===== src/rtl/load_store_unit.sv =====
// load_store_unit
//   Initiator side of the data-memory port. Takes load/store requests from the
//   core (byte address plus RV32 funct3), drives a word-indexed data memory
//   with combinational read and posedge write, and returns one completion
//   pulse per request. The memory only stores whole words, so SB/SH are done
//   as read-modify-write. Loads are lane-extracted and sign/zero extended.
//   Misaligned, out-of-range and illegal-funct3 requests fault without
//   touching memory.
//
// Ports
//   clk, reset            rising-edge clock, asynchronous active-high reset
//   req_valid/req_ready   request handshake (ready only in IDLE, out of reset)
//   req_store             1 = store, 0 = load
//   req_funct3            000 B, 001 H, 010 W, 100 BU, 101 HU
//   req_addr              byte address
//   req_wdata             store data (low byte/half for SB/SH)
//   resp_valid            one-cycle completion pulse
//   resp_rdata            extended load data, 0 for stores and faults
//   resp_err              00 ok, 01 misaligned, 10 out of range, 11 illegal funct3
//   mem_read, mem_write   memory enables (never both high)
//   mem_addr              word index (req_addr >> 2)
//   mem_wdata             word to write
//   mem_rdata             memory read data, valid in the same cycle as mem_read
module load_store_unit #(
  parameter int ADDR_WIDTH = 32,
  parameter int DATA_WIDTH = 32,
  parameter int DATA_DEPTH = 32
) (
  input  logic                  clk,
  input  logic                  reset,
  input  logic                  req_valid,
  output logic                  req_ready,
  input  logic                  req_store,
  input  logic [2:0]            req_funct3,
  input  logic [ADDR_WIDTH-1:0] req_addr,
  input  logic [DATA_WIDTH-1:0] req_wdata,
  output logic                  resp_valid,
  output logic [DATA_WIDTH-1:0] resp_rdata,
  output logic [1:0]            resp_err,
  output logic                  mem_read,
  output logic                  mem_write,
  output logic [ADDR_WIDTH-1:0] mem_addr,
  output logic [DATA_WIDTH-1:0] mem_wdata,
  input  logic [DATA_WIDTH-1:0] mem_rdata
);

  typedef enum logic [2:0] {
    S_IDLE,
    S_LOAD,
    S_RMW_RD,
    S_WRITE,
    S_RESP
  } state_t;

  state_t                state, state_next;
  logic [2:0]            funct3_q;
  logic [ADDR_WIDTH-1:0] addr_q;
  logic [DATA_WIDTH-1:0] wr_word_q;
  logic [DATA_WIDTH-1:0] rdata_q;
  logic [1:0]            err_q;

  logic                  f3_illegal;
  logic                  f3_misaligned;
  logic                  f3_range;
  logic [1:0]            fault_code;
  logic [ADDR_WIDTH-1:0] req_word_idx;

  // Pick the addressed byte or half out of a memory word and extend it.
  // funct3[2] selects zero extension (BU/HU); W passes straight through.
  function automatic logic [DATA_WIDTH-1:0] extract_load(
    input logic [DATA_WIDTH-1:0] word,
    input logic [2:0]            f3,
    input logic [1:0]            lane
  );
    logic [7:0]  b;
    logic [15:0] h;
    case (lane)
      2'd0:    b = word[7:0];
      2'd1:    b = word[15:8];
      2'd2:    b = word[23:16];
      default: b = word[31:24];
    endcase
    h = lane[1] ? word[31:16] : word[15:0];
    case (f3)
      3'b000:  extract_load = {{(DATA_WIDTH-8){b[7]}}, b};
      3'b001:  extract_load = {{(DATA_WIDTH-16){h[15]}}, h};
      3'b100:  extract_load = {{(DATA_WIDTH-8){1'b0}}, b};
      3'b101:  extract_load = {{(DATA_WIDTH-16){1'b0}}, h};
      default: extract_load = word;
    endcase
  endfunction

  // Replace the addressed byte (SB) or half (SH) of the old word with the
  // low bits of the store data.
  function automatic logic [DATA_WIDTH-1:0] merge_store(
    input logic [DATA_WIDTH-1:0] old_word,
    input logic [DATA_WIDTH-1:0] new_data,
    input logic [2:0]            f3,
    input logic [1:0]            lane
  );
    merge_store = old_word;
    if (f3[1:0] == 2'b00) begin
      case (lane)
        2'd0:    merge_store[7:0]   = new_data[7:0];
        2'd1:    merge_store[15:8]  = new_data[7:0];
        2'd2:    merge_store[23:16] = new_data[7:0];
        default: merge_store[31:24] = new_data[7:0];
      endcase
    end else begin
      if (lane[1]) merge_store[31:16] = new_data[15:0];
      else         merge_store[15:0]  = new_data[15:0];
    end
  endfunction

  // Fault classification of the incoming request; the priority order
  // illegal > misaligned > range is resolved in fault_code.
  always_comb begin
    req_word_idx  = {2'b00, req_addr[ADDR_WIDTH-1:2]};
    f3_illegal    = !(req_funct3 inside {3'b000, 3'b001, 3'b010, 3'b100, 3'b101})
                    || (req_store && req_funct3[2]);
    f3_misaligned = ((req_funct3[1:0] == 2'b01) && req_addr[0])
                    || ((req_funct3[1:0] == 2'b10) && (req_addr[1:0] != 2'b00));
    f3_range      = req_word_idx >= ADDR_WIDTH'(DATA_DEPTH);
    fault_code    = 2'b00;
    if (f3_illegal)         fault_code = 2'b11;
    else if (f3_misaligned) fault_code = 2'b01;
    else if (f3_range)      fault_code = 2'b10;
  end

  // Next-state and memory-side decode. Enables and address are derived only
  // from the state and the latched request, so reset clears them at once.
  always_comb begin
    state_next = state;
    req_ready  = (state == S_IDLE) && !reset;
    resp_valid = (state == S_RESP);
    mem_read   = (state == S_LOAD) || (state == S_RMW_RD);
    mem_write  = (state == S_WRITE);
    mem_addr   = '0;
    mem_wdata  = '0;
    if (mem_read || mem_write) mem_addr = {2'b00, addr_q[ADDR_WIDTH-1:2]};
    if (mem_write)             mem_wdata = wr_word_q;
    case (state)
      S_IDLE: begin
        if (req_valid) begin
          if (fault_code != 2'b00)      state_next = S_RESP;
          else if (!req_store)          state_next = S_LOAD;
          else if (req_funct3 == 3'b010) state_next = S_WRITE;
          else                          state_next = S_RMW_RD;
        end
      end
      S_LOAD:   state_next = S_RESP;
      S_RMW_RD: state_next = S_WRITE;
      S_WRITE:  state_next = S_RESP;
      S_RESP:   state_next = S_IDLE;
      default:  state_next = S_IDLE;
    endcase
  end

  // State register and request latches. wr_word_q starts as the raw store
  // data (used directly by SW) and is overwritten with the merged word
  // during the read half of a read-modify-write.
  always_ff @(posedge clk or posedge reset) begin
    if (reset) begin
      state     <= S_IDLE;
      funct3_q  <= '0;
      addr_q    <= '0;
      wr_word_q <= '0;
      rdata_q   <= '0;
      err_q     <= '0;
    end else begin
      state <= state_next;
      case (state)
        S_IDLE: begin
          if (req_valid) begin
            funct3_q  <= req_funct3;
            addr_q    <= req_addr;
            wr_word_q <= req_wdata;
            rdata_q   <= '0;
            err_q     <= fault_code;
          end
        end
        S_LOAD:   rdata_q   <= extract_load(mem_rdata, funct3_q, addr_q[1:0]);
        S_RMW_RD: wr_word_q <= merge_store(mem_rdata, wr_word_q, funct3_q, addr_q[1:0]);
        default: ;
      endcase
    end
  end

  assign resp_rdata = rdata_q;
  assign resp_err   = err_q;

endmodule


===== config.mk =====
export PLATFORM = ihp-sg13g2
export DESIGN_NAME = load_store_unit
export DESIGN_NICKNAME = d
export VERILOG_FILES = /design/src/rtl/load_store_unit.sv
export SDC_FILE = /design/constraint.sdc
export NUM_CORES = 1
export LEC_CHECK = 0
export ABC_AREA = 0
export BUFFER_PORTS_ARGS = -buffer_cell sg13g2_buf_2
export CORE_ASPECT_RATIO = 1.25
export CORE_MARGIN = 25
export CORE_UTILIZATION = 48
export CTS_BUF_LIST = sg13g2_buf_4
export CTS_CLUSTER_DIAMETER = 120
export CTS_CLUSTER_SIZE = 7
export DETAILED_ROUTE_END_ITERATION = 8
export GPL_TIMING_DRIVEN = 1
export PLACE_DENSITY = 0.78
export SLEW_MARGIN = 20
export SYNTH_ARGS = -nofsm -noshare
export SYNTH_HDL_FRONTEND = slang
export SYNTH_SLANG_ARGS = --single-unit

===== constraint.sdc =====
create_clock -name clk -period 2.3 [get_ports clk]
set_input_delay 0.345 -clock clk [delete_from_list [all_inputs] [get_ports clk]]
set_output_delay 0.345 -clock clk [all_outputs]
set_load 0.01 [all_outputs]

Word level (Yosys, flattened, before mapping)
Cells that the tools add are included.
Widths: inputs -> output; s select.

word-level totals
  input bits = 103
  word-level logic and storage cells = 78
  output and inout bits = 102
  register bits = 104

operators by class
  equality and inequality tests = 18
  magnitude comparators = 1
  reductions and logical operators = 27
  muxes and demuxes = 24

operators by type and width
  cell                 count
  $mux 32              4
  $pmux 32 s2          2
  $pmux 32 s4          1
  $mux 16              3
  $mux 8               4
  $ge 30x6->1 const B  1
  $mux 30              1
  $pmux 8 s3           1
  $eq 3x3->1 const B   5
  $eq 3x1->1 const B   3
  $eq 3x2->1 const B   3
  $logic_not 3->1      3
  $pmux 3 s3           1
  $mux 2               4
  $reduce_bool 2->1    4
  $mux 3               2
  $reduce_and 2->1     3
  $reduce_bool 5->1    1
  $eq 2x1->1 const B   2
  $eq 2x2->1 const B   2
  $logic_and 1x1->1    4
  $logic_not 2->1      2
  $logic_or 1x1->1     4
  $reduce_and 4->1     1
  8 further kinds      9

Longest topological paths before layout
Gate-level depths: netlist of run 1.

  depth after elaboration = 9
  gate-level depth with buffers = 8

Least setup slack after synthesis of run 1
OpenSTA, ideal clock, no wires.

  kind = register -> output
  start point = register state[0]
  end point = output mem_wdata[0]
  data arrival time = 0.844 ns
  stages on the path, launching flop included = 6
  required time = 1.955 ns
  path buffers = 2
  slack = 1.111 ns
  cells stage by stage = dfrbpq_1 nor2b_1 and2_1 buf_1 buf_1 and2_1

on the way
  longest elaborated chain between the ends = 2

ends and longest elaborated chain
  item                    line  RTL
  from (decl)             55    state_t state, state_next;
  from (signal assigned)  171   state <= state_next;
  $eq 3x2->1              137   mem_write = (state == S_WRITE);
  net mem_write           41    output logic mem_write,
  $mux 32                 141   if (mem_write) mem_wdata = wr_word_q;
  to (decl)               43    output logic [DATA_WIDTH-1:0] mem_wdata,

The timed path passes the listed nets, and every way through them passes these cells.

Final worst setup path of run 1
  start point = register state[0]
  end point = output mem_wdata[9]

on the way
  longest elaborated chain between the ends = 2

ends and longest elaborated chain
  item        line
  $eq 3x2->1  137
  $mux 32     141

No other way between the ends.

==> implementation parameters, run 1 <==
Parameter                              Value

GRT
  Maximum number of pins on one net before global-route repair ... 17
  Via count of the first global-routing pass ... about 5,300
  Initial antenna violation count ... 0
  Total routing usage reported by global routing ... under 10%
  Wire length of the first global-routing pass ... between 30,000 and 40,000 um
  Grt total ovfl ... 0

Worst setup path
  Slowest cell on the critical path ... dfrbpq_1
  Chain of cells forming the critical path ... nor2b_1 > and2_1 > buf_1 > buf_1 > and2_1 > buf_2
  Type of destination of the critical path ... output pin
  Worst path max stage delay ... about 0.22 ns
  Worst endpoint required time ... 1.96 ns
  Crit-path max FO ... 7
  CP Data Arrival Time ... approximately 1.5 ns
  Class of the most critical setup path ... register to output pin
  Worst setup SP type ... register

CTS
  PostCTS Resize Cnt ... 0
  Number of buffers on the longest clock path ... 2
  CTS tree ... built
  Post-CTS setup repair buffer count ... 0
  Clock-pin slew of the registers on the worst-case setup and hold paths ... 0.05 ns
  H-tree levels ... 4
  Sink Count ... around 100
  Total CTS buffers ... 17
  Clock network latency to the later pin of the worst-skew pair ... around 0.29 ns
  Root buffer cell ... buf_4
  Post-CTS Hold Fix Bufs ... 0

STA
  Measured slew at the worst slew-check pin ... 0.525 ns
  Total Negative Setup Slacks ... 0 ns
  Maximum clock rate ... about 540 MHz
  Number of hold-slack violations in the final timing report ... 0
  Final setup margin ... around 0.45 ns
  Final max-slew violation count ... 0
  Final setup fails ... 0
  Setup repair after global routing missed its margin ... no
  Fin crit period ... between 1.5 and 2 ns
  Slew HR ... just under 80%
  Ratio of final minimum period to clock period ... approximately four fifths
  Clock tree skew after final layout ... between 0.005 and 0.006 ns
  Pins over their fanout limit ... 1

Finish
  Most used cells in the layout excluding fill and tap cells ... buf_2, dfrbpq_1, and2_1
  Antenna Diode Count ... 0
  Net total in the final layout ... about 910
  Area added between synthesis and finish ... 20.9%
  Most frequent standard cell in the layout excluding fill and tap cells ... buf_2
  Post-route cell area ... about 0.012 mm2
  Share of cells above drive strength 1 ... between 20% and 30%
  Layout Cells excl Fill ... 814

Die
  Overall die area ... 0.0379 mm2
  Starting density of the core ... about half
  Top-level port count ... around 210
  Die Y ... roughly 210 um
  Tapcell count ... 0
  Die extent in x ... about 180 um
  Placeable core region ... slightly above 0.02 mm2
  Core Rows ... 42

Route
  1st-iter DRT viols ... around 430
  DRT antenna net count ... 0
  Total number of vias ... around 5,000
  Detailed Routing Iterations Pass 1 ... 4
  Average wire per cell in the routed design ... 33.3 um
  Total detailed-routing wirelength ... roughly 27,000 um
  Mean number of vias per cell ... 6.28
  Total DRC errors in the routed layout ... 0

Synthesis
  Number of warning messages in the yosys log ... 1
  Netlist area before placement ... between 0.01 and 0.015 mm2
  Instance count of the mapped netlist ... roughly 570
  Mean area per synthesized cell ... 17.6 um2
  Number of distinct library cells after synthesis ... 30
  Share of the synthesized area in the top cell type ... roughly half
  Cell types occupying the most area after synthesis ... dfrbpq_1, mux2_1, and2_1
  Post-synth top area cell ... dfrbpq_1
  Post-synthesis register bit count ... 104
  Seq/Total Area, Yosys ... roughly half

Pwr
  PwrDens ... ~320 mW/mm2
  Standby leakage power ... about 0.59 uW
  Max rail drop VDD ... roughly 0.0046 V

Place
  Final weighted congestion of routability-driven global placement ... approximately 0.56
  Post-placement cell area ... about 0.012 mm2
  Quantity of I/O buffers inserted on ports ... between 200 and 250
  Number of placed instances with taps included ... 789
  HPWL after DPL ... 22,900 um
  Pre-CTS setup slack ... 0.551 ns

Hold path
  Classification of the worst-slack hold path ... input pin to register

Run
  MaxCap Viol Count ... 0

Run status
  Run status ... complete, but fails checks
  Violated checks ... max-fanout violations
synth_stat cells (all sizes together):
library cell	count
nand3b	2
tielo	1
nand3	8
nand2	59
a221oi	8
a21oi	24
buf	45
nand4	1
and2	68
nor2	17
or2	11
nor3	4
inv	8
dfrbpq	104
mux2	60
a22oi	56
nor4	5
o21ai	49
a21o	8
nand2b	11
nor2b	19
flip-flops by register name, indices dropped and copies added (netlist names):
| name | flops |
|---|---|
| resp_err | 2 |
| state | 3 |
| addr_q | 32 |
| resp_rdata | 32 |
| funct3_q | 3 |
| wr_word_q | 32 |
metrics by stage:
stage / util, % / hold slack (ns) / total power, uW
final: 59.3 / 0.230 / 3840
after global routing: 59.3 / 0.200 / 3980
after CTS: 59.3 / 0.214 / 3850
after detailed placement: 57.9 / 0.281 / 3190
after global placement: 57.9 / 0.277 / 3170
after floorplan: - / 0.287 / 3020
final timing paths:
path | to | slack (ns) | start | cells after the start
min in group asynchronous | state[0]$_DFFE_PP0P_ | 0.34 | reset | 2
max in group asynchronous | wr_word_q[13]$_DFFE_PP0P_ | 1.33 | reset | 5
worst min register to register | resp_rdata[0]$_DFFE_PP0P_ | 0.30 | resp_rdata[0]$_DFFE_PP0P_ | 2
worst min-delay path | funct3_q[0]$_DFFE_PP0P_ | 0.23 | req_funct3[0] | 3
worst max-delay path | mem_wdata[9] | 0.45 | state[0]$_DFFE_PP0P_ | 6
worst max register to register | addr_q[27]$_DFFE_PP0P_ | 0.68 | state[2]$_DFFE_PP0P_ | 5
where the power goes:
group | internal (uW) | switching, uW
combinational | 223 | 245
clock | 281 | 394
sequential | 2620 | 80.3
total | 3120 | 720
final cells by class:
type                            instances  area (um2)
Multi-Input combinational cell        410        4370
Sequential cell                       104        5090
Clock inverter                          8        43.5
Timing Repair Buffer                  265        2300
Fill cell                            1115        8310
Clock buffer                           17         247
Inverter                                8        47.2
Tie cell                                2        14.5
layer usage:
layer,vias to the layer above,global-route usage (%),wire (um)
Metal2,2384,24.3,14300
Metal3,173,14.2,11500
Metal5,-,0,0
Metal4,0,0.609,1320
Metal1,2558,-,-
worst max-delay path: cells and delay by family (launching register included):
family / cells / cell delay, ns
buf+inv: 3 / 0.45
simple gates: 3 / 0.55
flops: 1 / 0.22
cells by family (layout without fill, tap and decap cells):
kind of cell,Yosys count,after routing,share of synthesized area [%]
simple gates,205,205,17.7
compound gates,145,145,15.0
flops,104,104,50.9
mux,60,60,10.9
buf+inv,53,298,5.42
other cells,1,2,0.0725
Note: power is estimated with default switching activity, not from simulation.
==> inputs of run 2 (changes only) <==
==> constraint.sdc (replaced) <==
create_clock -name clk -period 1.5 [get_ports clk]
set_input_delay 0.225 -clock clk [delete_from_list [all_inputs] [get_ports clk]]
set_output_delay 0.225 -clock clk [all_outputs]
set_load 0.01 [all_outputs]
==> run 2 against run 1 <==
Against the previous run:
- the flow still finishes with violations (max-fanout violations)
- sequential cell count did not move
- utilization up 0.74 points
- critical path depth stayed put
- critical path type unchanged
- via count rose by 1.4%
- final cell count grew 1.1%
- sequential power up 53%
- hold slack got worse by 0.13 ns
==> implementation parameters, run 2 (same netlist as run 1, synthesis figures left out) <==
Parameter                              Value

Route
  DRT antenna net count ... 0
  Total DRC errors in the routed layout ... 0
  Mean number of vias per cell ... 6.30
  Detail Route Metal3 WL ... approximately 12,000 um
  Metal4 layer wire length in the routed design ... around 1100 um
  1st-iter DRT viols ... 359
  Average wire per cell in the routed design ... around 33 um
  Detailed Routing Iterations Pass 1 ... 4
  Total detailed-routing wirelength ... ~27,000 um
  Total number of vias ... 5,187
  Wire length the detailed router placed on Metal2 ... about 15,000 um

Place
  Final weighted congestion of routability-driven global placement ... ~0.57
  HPWL after DPL ... 22,900 um
  Quantity of I/O buffers inserted on ports ... just over 200
  Number of placed instances with taps included ... between 700 and 800

GRT
  Total routing usage reported by global routing ... a little under a tenth
  Wire length of the first global-routing pass ... 39,500 um
  Via count of the first global-routing pass ... between 5,000 and 6,000
  Grt total ovfl ... 0
  Maximum number of pins on one net before global-route repair ... 17
  Initial antenna violation count ... 0

Die
  Starting density of the core ... 49.0%
  Overall die area ... between 0.03 and 0.04 mm2
  Core Rows ... between 40 and 50
  Top-level port count ... between 200 and 250
  Die Y ... 211 um
  Tapcell count ... 0
  Placeable core region ... 0.0204 mm2
  Die extent in x ... ~180 um

Run status
  Run status ... complete, but fails checks
  Violated checks ... max-fanout violations

STA
  Maximum clock rate ... about 720 MHz
  Clock tree skew after final layout ... roughly 0.0073 ns
  Fin crit period ... about 1.4 ns
  Total Negative Setup Slacks ... 0 ns
  Measured slew at the worst slew-check pin ... approximately 0.45 ns
  Setup repair after global routing missed its margin ... no
  Final setup fails ... 0
  Pins over their fanout limit ... 1
  Number of hold-slack violations in the final timing report ... 0
  Final max-slew violation count ... 0
  Ratio of final minimum period to clock period ... 93.2%
  Slew HR ... around 82%

Finish
  Antenna Diode Count ... 0
  Layout Cells excl Fill ... approximately 800
  Filler cell count ... between 1,000 and 1,500
  Net total in the final layout ... between 900 and 1,000
  Most frequent standard cell in the layout excluding fill and tap cells ... buf_2
  Area added between synthesis and finish ... 22.5%
  Most used cells in the layout excluding fill and tap cells ... buf_2, dfrbpq_1, and2_1
  Share of cells above drive strength 1 ... 30.9%

CTS
  Sink Count ... 104
  Root buffer cell ... buf_4
  H-tree levels ... 4
  Clock network latency to the later pin of the worst-skew pair ... approximately 0.30 ns
  Total CTS buffers ... 17
  CTS tree ... built
  Number of buffers on the longest clock path ... 2
  Clock-pin slew of the registers on the worst-case setup and hold paths ... about 0.050 ns

Worst setup path
  Worst setup SP type ... register
  Chain of cells forming the critical path ... nor2b_2 > and2_2 > buf_8 > buf_8 > and2_1 > buf_2
  Crit-path max FO ... 8
  Class of the most critical setup path ... register to output pin
  CP Data Arrival Time ... approximately 1.2 ns
  Slowest cell on the critical path ... dfrbpq_2
  Most frequent cell on the critical path ... buf_8
  Worst path max stage delay ... 0.21 ns
  Worst endpoint required time ... around 1.3 ns
  Type of destination of the critical path ... output pin

Hold path
  Classification of the worst-slack hold path ... input pin to register

Pwr
  Standby leakage power ... roughly 0.58 uW
  PwrDens ... approximately 480 mW/mm2
  Max rail drop VDD ... roughly 0.01 V

Run
  MaxCap Viol Count ... 0
==> run 2: area by class of cell <==
cell class / instances / area [um2] / area share, %
Multi-Input combinational cell: 410 / 4370 / 35.7
Clock buffer: 17 / 247 / 2.01
Inverter: 8 / 47.2 / 0.385
Timing Repair Buffer: 274 / 2440 / 19.9
Sequential cell: 104 / 5100 / 41.6
Clock inverter: 8 / 43.5 / 0.355
Tie cell: 2 / 14.5 / 0.118
==> run 2: critical path, delay by kind of cell, from the launching register on <==
family / cells / cell delay (ns)
buffers and inverters: 3 / 0.28
and+or+nand+nor: 3 / 0.39
DFF: 1 / 0.21
==> run 2: per-stage QoR <==
step / power [uW] / hold slack (ns) / utilization (%) / instance area, um2 / setup slack [ns]
final: 5900 / 0.0995 / 60.0 / 12300 / 0.102
after global routing: 6100 / 0.0664 / 60.0 / 12300 / 0.00408
after CTS: 5910 / 0.0864 / 59.9 / 12200 / 0.00853
after detailed placement: 4900 / 0.279 / 58.4 / 11900 / 0.215
after global placement: 4870 / 0.274 / 58.4 / 11900 / 0.252
after floorplan: 4630 / 0.287 / - / 10000 / 0.157
==> run 2: worst paths after layout <==
check	from	to	slack, ns	cells past startpoint
setup / recovery	state[0]$_DFFE_PP0P_	mem_wdata[19]	0.10	6
hold / removal	req_addr[1]	addr_q[1]$_DFFE_PP0P_	0.1	3
setup reg to reg	state[2]$_DFFE_PP0P_	wr_word_q[11]$_DFFE_PP0P_	0.19	7
hold reg to reg	resp_rdata[6]$_DFFE_PP0P_	resp_rdata[6]$_DFFE_PP0P_	0.30	2
max in group asynchronous	reset	resp_rdata[17]$_DFFE_PP0P_	0.80	4
min in group asynchronous	reset	addr_q[1]$_DFFE_PP0P_	0.21	2
==> run 2: per-layer routing <==
metal / up-vias / part of all wire [%] / GRT usage, %
Metal5: - / 0 / 0
Metal4: 0 / 4.1 / 0.539
Metal1: 2574 / - / -
Metal3: 152 / 43 / 14.2
Metal2: 2461 / 53 / 24.3
==> run 2: timing repair <==
| item | 4_1_cts | 5_1_grt |
|---|---|---|
| pin swaps | 1 | 1 |
| setup buffers | 2 | 2 |
| setup endpoints to repair | 43 | 39 |
| resized for setup | 5 | 4 |
| hold buffers | 0 | 0 |
==> run 2: power breakdown <==
group | internal (uW) | total (uW) | switching [uW]
combinational | 345 | 725 | 379
clock | 431 | 1040 | 609
sequential | 4010 | 4130 | 122
total | 4790 | 5900 | 1110
